$ cat src/rtl/param_service_unit_pkg.sv
// Shared definitions for the parameter service unit: register map, ACK layout and FSM states.
package param_service_unit_pkg;

    localparam logic [31:0] OFF_ENABLE  = 32'h00;
    localparam logic [31:0] OFF_PENDING = 32'h04;
    localparam logic [31:0] OFF_ACK     = 32'h08;
    localparam logic [31:0] OFF_MODE    = 32'h0C;
    localparam logic [31:0] OFF_SET     = 32'h10;
    localparam logic [31:0] OFF_CLEAR   = 32'h14;

    localparam int ACK_VLD_BIT = 31;

    typedef enum logic {
        ST_IDLE    = 1'b0,
        ST_SERVING = 1'b1
    } psu_state_e;

    typedef enum logic [2:0] {
        REG_ENABLE,
        REG_PENDING,
        REG_ACK,
        REG_MODE,
        REG_SET,
        REG_CLEAR,
        REG_NONE
    } psu_reg_e;

    // Exact word-offset match; unaligned or out-of-map addresses decode to REG_NONE.
    function automatic psu_reg_e decode_reg(input logic [31:0] addr);
        case (addr)
            OFF_ENABLE:  return REG_ENABLE;
            OFF_PENDING: return REG_PENDING;
            OFF_ACK:     return REG_ACK;
            OFF_MODE:    return REG_MODE;
            OFF_SET:     return REG_SET;
            OFF_CLEAR:   return REG_CLEAR;
            default:     return REG_NONE;
        endcase
    endfunction

endpackage

$ cat src/rtl/psu_prio_encoder.sv
// Highest-index priority encoder: reports the topmost set request line and whether any is set.
module psu_prio_encoder #(
    parameter int NUM_LINES = 32,
    parameter int ID_W      = 5
) (
    input  logic [NUM_LINES-1:0] req_i,
    output logic [ID_W-1:0]      id_o,
    output logic                 valid_o
);

    // Ascending scan so the last hit, the highest index, wins.
    always_comb begin
        id_o = '0;
        for (int i = 0; i < NUM_LINES; i++) begin
            if (req_i[i]) begin
                id_o = ID_W'(i);
            end
        end
    end

    assign valid_o = |req_i;

endmodule

$ cat src/rtl/param_service_unit.sv
// APB-mapped event service unit: latches enabled line events as pending bits and
// hands them to software one at a time, highest line first, through a read-to-clear ACK.
module param_service_unit
    import param_service_unit_pkg::*;
#(
    parameter int APB_ADDR_WIDTH = 12,
    parameter int NUM_LINES      = 32,
    parameter int ID_W           = 5
) (
    input  logic                      HCLK,
    input  logic                      HRESET,
    input  logic [APB_ADDR_WIDTH-1:0] PADDR,
    input  logic [31:0]               PWDATA,
    input  logic                      PWRITE,
    input  logic                      PSEL,
    input  logic                      PENABLE,
    output logic [31:0]               PRDATA,
    output logic                      PREADY,
    output logic                      PSLVERR,
    input  logic [NUM_LINES-1:0]      signal_i,
    output logic                      irq_o
);

    logic [NUM_LINES-1:0] enable_q;
    logic [NUM_LINES-1:0] mode_q;
    logic [NUM_LINES-1:0] pending_q;
    logic [NUM_LINES-1:0] pending_d;
    logic [NUM_LINES-1:0] sig_q;
    psu_state_e           state_q;
    logic [ID_W-1:0]      ack_id_q;

    logic                 access;
    psu_reg_e             reg_sel;
    logic                 bad_access;
    logic                 wr_en;
    logic                 rd_en;
    logic                 ack_read;
    logic [31:0]          ack_word;
    logic [31:0]          rdata;
    logic [NUM_LINES-1:0] wdata;
    logic [NUM_LINES-1:0] edge_det;
    logic [NUM_LINES-1:0] hw_set;
    logic [NUM_LINES-1:0] set_bits;
    logic [NUM_LINES-1:0] clr_bits;
    logic [NUM_LINES-1:0] capture_mask;
    logic [ID_W-1:0]      top_id;
    logic                 any_pending;
    logic                 unused_wdata;

    assign access       = PSEL & PENABLE;
    assign reg_sel      = decode_reg(32'(PADDR));
    assign wdata        = PWDATA[NUM_LINES-1:0];
    assign unused_wdata = ^PWDATA;

    // SET/CLEAR are write-only, ACK is read-only; anything else off-map is an error.
    always_comb begin
        bad_access = 1'b0;
        case (reg_sel)
            REG_NONE:           bad_access = 1'b1;
            REG_SET, REG_CLEAR: bad_access = ~PWRITE;
            REG_ACK:            bad_access = PWRITE;
            default:            bad_access = 1'b0;
        endcase
    end

    assign wr_en    = access & PWRITE & ~bad_access;
    assign rd_en    = access & ~PWRITE & ~bad_access;
    assign ack_read = rd_en & (reg_sel == REG_ACK) & (state_q == ST_SERVING);

    assign PREADY  = 1'b1;
    assign PSLVERR = access & bad_access & ~HRESET;

    always_comb begin
        ack_word = '0;
        if (state_q == ST_SERVING) begin
            ack_word[ACK_VLD_BIT] = 1'b1;
            ack_word[ID_W-1:0]    = ack_id_q;
        end
    end

    always_comb begin
        rdata = '0;
        if (rd_en && !HRESET) begin
            case (reg_sel)
                REG_ENABLE:  rdata = 32'(enable_q);
                REG_PENDING: rdata = 32'(pending_q);
                REG_ACK:     rdata = ack_word;
                REG_MODE:    rdata = 32'(mode_q);
                default:     rdata = '0;
            endcase
        end
    end

    assign PRDATA = rdata;

    assign edge_det = signal_i & ~sig_q;
    assign hw_set   = enable_q & ((mode_q & edge_det) | (~mode_q & signal_i));
    assign set_bits = (wr_en && reg_sel == REG_SET)   ? wdata : '0;
    assign clr_bits = (wr_en && reg_sel == REG_CLEAR) ? wdata : '0;

    psu_prio_encoder #(
        .NUM_LINES (NUM_LINES),
        .ID_W      (ID_W)
    ) u_prio (
        .req_i   (pending_q),
        .id_o    (top_id),
        .valid_o (any_pending)
    );

    // The line handed to ACK leaves PENDING in the same cycle it is captured.
    assign capture_mask = (state_q == ST_IDLE && any_pending) ?
                          (NUM_LINES'(1) << top_id) : '0;

    always_comb begin
        if (wr_en && reg_sel == REG_PENDING) begin
            pending_d = wdata;
        end else begin
            pending_d = ((pending_q | hw_set | set_bits) & ~clr_bits) & ~capture_mask;
        end
    end

    always_ff @(posedge HCLK or posedge HRESET) begin
        if (HRESET) begin
            enable_q  <= '0;
            mode_q    <= '0;
            pending_q <= '0;
            sig_q     <= '0;
        end else begin
            sig_q     <= signal_i;
            pending_q <= pending_d;
            if (wr_en && reg_sel == REG_ENABLE) begin
                enable_q <= wdata;
            end
            if (wr_en && reg_sel == REG_MODE) begin
                mode_q <= wdata;
            end
        end
    end

    always_ff @(posedge HCLK or posedge HRESET) begin
        if (HRESET) begin
            state_q  <= ST_IDLE;
            ack_id_q <= '0;
        end else begin
            case (state_q)
                ST_IDLE: begin
                    if (any_pending) begin
                        state_q  <= ST_SERVING;
                        ack_id_q <= top_id;
                    end
                end
                ST_SERVING: begin
                    if (ack_read) begin
                        state_q  <= ST_IDLE;
                        ack_id_q <= '0;
                    end
                end
                default: begin
                    state_q  <= ST_IDLE;
                    ack_id_q <= '0;
                end
            endcase
        end
    end

    assign irq_o = (|pending_q) | (state_q == ST_SERVING);

endmodule

$ cat config.mk
export PLATFORM = ihp-sg13g2
export DESIGN_NAME = param_service_unit
export DESIGN_NICKNAME = d
export VERILOG_FILES = /design/src/rtl/param_service_unit_pkg.sv /design/src/rtl/psu_prio_encoder.sv /design/src/rtl/param_service_unit.sv
export SDC_FILE = /design/constraint.sdc
export NUM_CORES = 1
export LEC_CHECK = 0
export ABC_AREA = 1
export BUFFER_PORTS_ARGS = -buffer_cell sg13g2_buf_1
export CAP_MARGIN = 20
export CORE_MARGIN = 20
export CORE_UTILIZATION = 52
export CTS_CLUSTER_SIZE = 6
export DETAILED_ROUTE_END_ITERATION = 10
export PLACE_DENSITY_LB_ADDON = 0.08
export SYNTH_ARGS = -nofsm -noshare
export SYNTH_HDL_FRONTEND = slang
export SYNTH_SLANG_ARGS = --single-unit
$ cat constraint.sdc
create_clock -name HCLK -period 3.1 [get_ports HCLK]
set_clock_uncertainty 0.2 [all_clocks]
set_input_delay 0.155 -clock HCLK [delete_from_list [all_inputs] [get_ports HCLK]]
set_output_delay 0.155 -clock HCLK [all_outputs]
set_load 0.05 [all_outputs]
==> results.yml, run 1 <==
die:
  initial_core_util_pct: 53.25
  dieArea_mm2: 0.03923
  taps: 0
  dieWidth_um: 198.1
  io-pin-count: 116
  fp.dieH_um: 198.1
  rows: 41
  core_mm2: 0.02440
detailed_routing:
  drt.antenna.violating_nets: 0
  firstDrtPassIters: 5
  viasPerCell: 5.997
  vias: 7029
  first_iter_violations: 382
  drt_wl_total_mm: 30.48
  wire_per_inst_um: 26.01
  drc: 0
critical_path:
  start_kind: "primary input"
  crit_type: "in2out"
  crit_slowest_cell: "dlygate4sd3_1"
  path_buf_inv: 6
  critPathCaptureType: "output pin"
  cp_max_fo: 8
  critPathMaxStageDelay_ps: 350
  crit_top_cell: "buf_1"
  path_delay_family: "buffers and inverters"
  cp.arrival_ps: 2160
  required_ps: 2740
  crit_chain: "dlygate4sd3_1, buf_1, nand2_1, nor2_1, nand2_1, inv_1, buf_1, buf_1, a22oi_1, a21oi_1, buf_1"
synth:
  yosysSeqAreaShare_pct: 50.53
  syn_inst: 891
  ys_ff_latch: 134
  ys_warn_count: 1
  synth_top_cell_by_area: "dfrbpq_1"
  synth_cell_type_count: 33
  ys_top_cells_by_area: "dfrbpq_1, nand2_1, o21ai_1"
  ys_top_cells_by_count: "nand2_1, dfrbpq_1, o21ai_1, a21oi_1, inv_1"
  syn-num-nets: 972
  syn-cell-area_mm2: 0.01299
  ys.flop_type: "dfrbpq_1"
  syn_avg_cell_area_um2: 14.58
  synth_top_area_share_pct: 50.53
  synth.most_common_cell: "nand2_1"
clock_tree:
  clk_pin_slew_worst_paths_ps: 20
  tritoncts: "built"
  h-tree-depth: 5
  clk_latency_ps: 370
  cts_root_buffer: "buf_8"
  cts.sinks: 134
  cts_made_buffers: 49
  cts_setup_buffers: 0
  clock_path_buffers: 3
place:
  gp_congestion: 0.5887
  io_buffers: 114
  dpl.hpwl_mm: 23.41
layout:
  drive_gt1_share_pct: 8.106
  antennaDiodeCount: 0
  layout.nets: 1249
  area_delta_synth_final_pct: 28.32
power_and_ir_drop:
  clkPwrFrac_pct: 46.8
  p_leak_nw: 591.8
  vdd_drop_max_uv: 10030
  p_sw_share_pct: 15.40
  power.density_mw_per_mm2: 279.4
  internal_power_mw: 3.940
  p_comb_share_pct: 2.9
  switchingPower_uw: 717.5
  seqPwrFrac_pct: 50.3
sta:
  grt_setup_unrepaired: "false"
  setup_tns_ps: 0
  final.period_utilization_pct: 81.18
  fin_hold_ws_ps: 12.72
  fanout_violations: 1
  setup_viol: 0
  fin_crit_ps: 2516
  finalHoldViolations: 0
  worst_pin_slew_ps: 557.9
  max_slew_margin_pct: 77.75
  report.final.slew_viol_count: 0
  fmax_mhz: 397.4
status:
  status: "complete, but fails checks"
  failed_checks: "fanout limit"
global_routing:
  grt_remaining_overflow: 0
  antenna_found_initial: 0
  grt_util_all_layers_pct: 10.47
  grt_pass1_wl_mm: 47.61
  grt_max_degree: 17
  grt_pass1_vias: 7133
run:
  cap_violations: 0
min_path:
  hold_class: "in2async"
## layer usage
layer	up-vias	track usage (%)	part of all wire, %	routed length, um
Metal5	-	0	0.062	19
Metal1	3658	-	-	-
Metal2	3196	25.69	51	15460
Metal3	171	17.12	46	14090
Metal4	4	0.02276	3.0	916
## worst min-delay path, stage by stage
cell   delay, ps
buf_1         70
inv_2         50
buf_1        160
## repair_timing
action                    in CTS  in global routing
gates resized for setup        0                  0
hold endpoints to repair     129                  0
hold buffers                  69                  0
## state kept, by name (all words and copies together) (netlist names)
register	count
enable_q	32
sig_q	32
state_q	1
pending_q	32
mode_q	32
ack_id_q	5
## power by group through the flow
stage | sequential (mW) | combinational (mW) | clock [mW]
2_1_floorplan | 2.36 | 0.0312 | 0
3_3_place_gp | 2.36 | 0.0836 | 0
3_5_place_dp | 2.36 | 0.0842 | 0
4_1_cts | 2.34 | 0.137 | 2.19
5_1_grt | 2.34 | 0.149 | 2.28
6_report | 2.34 | 0.137 | 2.18
## cells by family after synthesis
kind of cell,after synthesis,synth area share (%)
simple gates,389,24.09
compound gates,240,18.27
flops,134,50.53
buf+inv,127,7.053
other cells,1,0.05586
## path summary, 6_finish.rpt
path                              start            to  slack (ps)  cells past startpoint
min reg2reg                 ack_id_q[1]   ack_id_q[1]          90                      2
max in group asynchronous        HRESET     mode_q[9]        1720                      7
max reg2reg                pending_q[2]  pending_q[6]         860                     31
max                            PADDR[2]    PRDATA[14]         580                     11
min                              HRESET     sig_q[26]          10                      3
min in group HCLK              PADDR[8]       state_q          50                      7
## cell usage in the layout (no fill, tap or decap), types with 38 or more instances in the layout
| cell type | instances |
|---|---|
| nand2_1 | 240 |
| buf_1 | 198 |
| dfrbpq_1 | 134 |
| o21ai_1 | 102 |
| inv_1 | 84 |
| a21oi_1 | 79 |
| dlygate4sd3_1 | 69 |
| nor2_1 | 50 |
| nand3_1 | 38 |
## per-stage QoR
step	utilization, %	setup WS [ps]	std cells	area [um^2]	power [mW]
floorplan	-	772.0	891	12990	2.393
global placement	57.41	781.8	1048	14010	2.442
detailed placement	57.41	699.7	1048	14010	2.443
CTS	68.33	624.2	1172	16670	4.672
global route	68.33	455.7	1172	16670	4.769
finish	68.33	583.6	1172	16670	4.658
## layout make-up
| cell class | count | area, um^2 |
|---|---|---|
| clock inverter | 6 | 32.66 |
| clock buffer | 49 | 1504 |
| timing repair buffer | 270 | 2591 |
| tie | 1 | 7.258 |
| multi-input combinational | 629 | 5505 |
| fill | 1221 | 7728 |
| inverter | 83 | 468.1 |
| sequential | 134 | 6565 |
Note: power is estimated with default switching activity, not from simulation.
==> run 2, diff against run 1 <==
CORE_UTILIZATION = 58   (was 52)
clock period = 2.6 ns   (was 3.1 ns; I/O delays follow)
==> results.yml, run 2 (synthesis gave the netlist of run 1 again) <==
min_path:
  hold_class: "in2reg"
  hp-start: "signal_i[3]"
sta:
  fin_hold_ws_ps: 27.44
  worst_pin_slew_ps: 493.5
  setup_viol: 0
  finalHoldViolations: 0
  fanout_violations: 1
  fin_crit_ps: 2333
  max_slew_margin_pct: 80.32
  setup_tns_ps: 0
  report.final.slew_viol_count: 0
  final.period_utilization_pct: 89.74
  grt_setup_unrepaired: "false"
  fmax_mhz: 428.6
detailed_routing:
  viasPerCell: 6.286
  wl_metal2_mm: 16.64
  firstDrtPassIters: 5
  drt.antenna.violating_nets: 0
  wire_per_inst_um: 27.29
  first_iter_violations: 516
  drt_wl_total_mm: 32.20
  metal4_length_mm: 1.643
  drc: 0
  metal3_length_mm: 13.92
  vias: 7417
place:
  dpl.hpwl_mm: 23.69
  gp_congestion: 0.5663
  io_buffers: 114
power_and_ir_drop:
  p_leak_nw: 421.2
  totalPowerFinal_mw: 5.552
  power.density_mw_per_mm2: 331.3
  vdd_drop_max_uv: 9999
clock_tree:
  clk_latency_ps: 370
  cts_made_buffers: 49
  h-tree-depth: 5
  tritoncts: "built"
  clk_pin_slew_worst_paths_ps: 20
  cts.sinks: 134
  cts_setup_buffers: 0
  clock_path_buffers: 3
  cts_root_buffer: "buf_8"
global_routing:
  grt_util_all_layers_pct: 11.97
  grt_max_degree: 17
  antenna_found_initial: 0
  grt_pass1_vias: 7262
  grt_pass1_wl_mm: 49.80
  grt_remaining_overflow: 0
layout:
  nFillCells: 901
  area_delta_synth_final_pct: 28.98
  drive_gt1_share_pct: 8.390
  final_common_cell: "nand2_1"
  final_cell_mix: "nand2_1, buf_1, dfrbpq_1, o21ai_1, inv_1"
  multiInputGateArea_mm2: 0.005505
  layout.nets: 1257
  antennaDiodeCount: 0
  register_area_mm2: 0.006565
die:
  core_mm2: 0.02144
  io-pin-count: 116
  dieWidth_um: 189.7
  dieArea_mm2: 0.03597
  taps: 0
  initial_core_util_pct: 60.59
  rows: 38
  fp.dieH_um: 189.7
critical_path:
  r2r_slack_ps: 340
  crit_type: "in2out"
  cp_max_fo: 7
  required_ps: 2270
  cp.arrival_ps: 2000
  start_kind: "primary input"
  cp-startpoint: "PADDR[2]"
  worstReg2RegStart: "pending_q[2]"
  critPathCaptureType: "output pin"
run:
  cap_violations: 0
status:
  status: "complete, but fails checks"
  failed_checks: "fanout limit"
==> run 2: cell count changes in the layout (fill, tap and decap cells not counted), sizes merged <==
cell,before,now
dlygate4sd3,69,70
buf,250,257
==> run 2: layout make-up <==
type,count,share of cell area (%)
Inverter,83,2.793
Clock buffer,49,8.976
Multi-Input combinational cell,629,32.85
Sequential cell,134,39.17
Clock inverter,6,0.1949
Timing Repair Buffer,278,15.97
Tie cell,1,0.04331
==> run 2: power by group <==
part	internal, mW	switching [mW]
logic	0.0819	0.0826
registers	2.79	0.00427
clock network	1.83	0.768
total	4.70	0.854
==> run 2: per-stage QoR <==
stage / setup slack [ps] / utilization [%] / cells / instance area (um^2)
finish: 266.7 / 78.15 / 1180 / 16760
global route: 88.35 / 78.15 / 1180 / 16760
CTS: 279.2 / 78.15 / 1180 / 16760
detailed placement: 245.0 / 65.65 / 1055 / 14080
global placement: 353.0 / 65.65 / 1055 / 14080
floorplan: 322.0 / - / 891 / 12990
==> run 2: routing by layer <==
metal   GRT usage, %  vias to the layer above  share of wire [%]
Metal1             -                     3684                  -
Metal2         30.88                     3468                 52
Metal3         18.20                      265                 43
Metal4        0.2850                        0                5.1
Metal5             0                        -                  0
==> run 2: what timing repair did <==
item / in CTS / in global routing
hold buffers: 70 / 0
hold endpoints to repair: 133 / 0
gates resized for setup: 0 / 0
==> run 2: final timing paths <==
path | end | depth (start not counted)
max | PRDATA[17] | 11
min | sig_q[3] | 2
max reg2reg | pending_q[2] | 31
min reg2reg | ack_id_q[0] | 2
max in group asynchronous | sig_q[7] | 7
min in group asynchronous | sig_q[0] | 3
==> run 2: worst max-delay path: stages <==
cell	delay, ps
dlygate4sd3_1	360
buf_1	100
nand2_1	80
nor2_1	100
nand2_1	230
inv_1	240
buf_2	190
buf_2	160
a22oi_1	100
a21oi_1	90
buf_1	230
==> run 3, diff against run 2 <==
clock period = 2.2 ns   (was 2.6 ns; I/O delays follow)
==> results.yml, run 3 (synthesis gave the netlist of run 1 again) <==
critical_path:
  start_kind: "flop"
  critPathCaptureType: "flop"
  r2r_end: "pending_q[22]"
  crit_type: "reg2reg"
  worstReg2RegStart: "pending_q[2]"
  required_ps: 2250
  cp-startpoint: "pending_q[2]"
  r2r_slack_ps: 70
  critPathMaxStageDelay_ps: 190
  crit_slowest_cell: "dfrbpq_2"
  cp.arrival_ps: 2180
  path_buf_inv: 1
  ff2ff_path_depth: 31
  crit_top_cell: "nand2_2"
  cp_max_fo: 4
  path_delay_family: "simple AND/OR/NAND/NOR gates"
layout:
  nFillCells: 853
  final_common_cell: "nand2_1"
  layout.nets: 1287
  antennaDiodeCount: 0
  postLayoutCoreUtil_pct: 81.73
  final_cell_mix: "nand2_1, buf_1, dfrbpq_1, o21ai_1, dlygate4sd3_1"
  drive_gt1_share_pct: 12.56
  area_delta_synth_final_pct: 34.88
die:
  initial_core_util_pct: 60.59
  dieArea_mm2: 0.03597
  rows: 38
  dieWidth_um: 189.7
  core_mm2: 0.02144
  fp.dieH_um: 189.7
  io-pin-count: 116
  taps: 0
detailed_routing:
  drt_wl_total_mm: 33.28
  first_iter_violations: 640
  viasPerCell: 6.333
  metal3_length_mm: 14.09
  wire_per_inst_um: 27.50
  vias: 7663
  wl_metal2_mm: 17.14
  drt.antenna.violating_nets: 0
  firstDrtPassIters: 4
  metal4_length_mm: 1.942
  drc: 0
run:
  cap_violations: 0
power_and_ir_drop:
  p_leak_nw: 390.5
  power.density_mw_per_mm2: 377.1
  totalPowerFinal_mw: 6.608
  vdd_drop_max_uv: 8737
status:
  failed_checks: "fanout limit"
  status: "complete, but fails checks"
sta:
  fin_crit_ps: 2134
  grt_setup_unrepaired: "true"
  final.period_utilization_pct: 96.98
  setup_tns_ps: 0
  finalHoldViolations: 0
  setup_viol: 0
  fmax_mhz: 468.7
  worst_pin_slew_ps: 312.7
  report.final.slew_viol_count: 0
  fanout_violations: 1
  max_slew_margin_pct: 87.53
min_path:
  worstHoldEndpoint: "sig_q[31]"
  hp-start: "signal_i[31]"
  hold_class: "in2reg"
  hold_depth: 2
global_routing:
  antenna_found_initial: 0
  grt_remaining_overflow: 0
  grt_util_all_layers_pct: 12.24
  grt_max_degree: 17
  grt_pass1_wl_mm: 50.90
  grt_pass1_vias: 7470
clock_tree:
  h-tree-depth: 5
  clk_latency_ps: 370
  cts.sinks: 134
  clock_path_buffers: 3
  cts_made_buffers: 49
  cts_root_buffer: "buf_8"
  tritoncts: "built"
  clk_pin_slew_worst_paths_ps: 30
place:
  dpl.hpwl_mm: 24.25
  gp_congestion: 0.5737
  io_buffers: 114
## run 3: cell types whose count changed in the layout (fill, tap and decap cells not counted), moves of 8 or more
cell	delta
buf_1	-17
nand2_1	-23
buf_2	+8
nand2_2	+23
dlygate4sd3_1	+26
buf_8	+11
## run 3: worst max-delay path by stage
| stage | endpoint | slack [ps] | cells past startpoint |
|---|---|---|---|
| floorplan | pending_q[22] | 360 | 31 |
| global placement | pending_q[16] | 60 | 15 |
| detailed placement | pending_q[27] | -10 | 16 |
| CTS | pending_q[6] | 10 | 31 |
| global route | pending_q[22] | -90 | 31 |
| finish | pending_q[22] | 70 | 31 |
## run 3: layout make-up
type | instances | area [um^2] | area share (%)
clock buffers | 49 | 1504 | 8.583
repair buffers | 308 | 3339 | 19.05
flip-flops and latches | 134 | 6574 | 37.51
clock inverters | 6 | 32.66 | 0.1864
multi-input cells | 629 | 5594 | 31.92
tie cells | 1 | 7.258 | 0.04141
inverters | 83 | 475.4 | 2.712
## run 3: stage by stage
step                instances  setup slack (ps)  hold WS [ps]  cell area (um^2)
floorplan                 891             362.3        -57.77             13000
global placement         1054             55.94         5.624             14270
detailed placement       1054            -12.57         7.727             14270
CTS                      1203             10.06       0.04557             17350
global route             1210            -90.80         2.958             17530
finish                   1210             66.37         21.09             17530
## run 3: power breakdown
group / internal, mW / switching (mW)
clock: 2.16 / 0.920
combinational: 0.124 / 0.103
sequential: 3.29 / 0.00562
total: 5.58 / 1.03
## run 3: what timing repair did
item | in CTS | in global routing
hold endpoints to repair | 132 | 2
resized for setup | 1 | 32
hold buffers | 94 | 2
pin swaps | 2 | 5
setup endpoints to repair | 1 | 45
setup buffers | 0 | 5
## run 3: routing by layer
metal | global-route usage [%] | up-vias | part of all wire [%]
Metal1 | - | 3734 | -
Metal2 | 31.74 | 3546 | 51
Metal3 | 18.30 | 369 | 42
Metal4 | 0.5453 | 14 | 5.8
Metal5 | 0 | - | 0.32
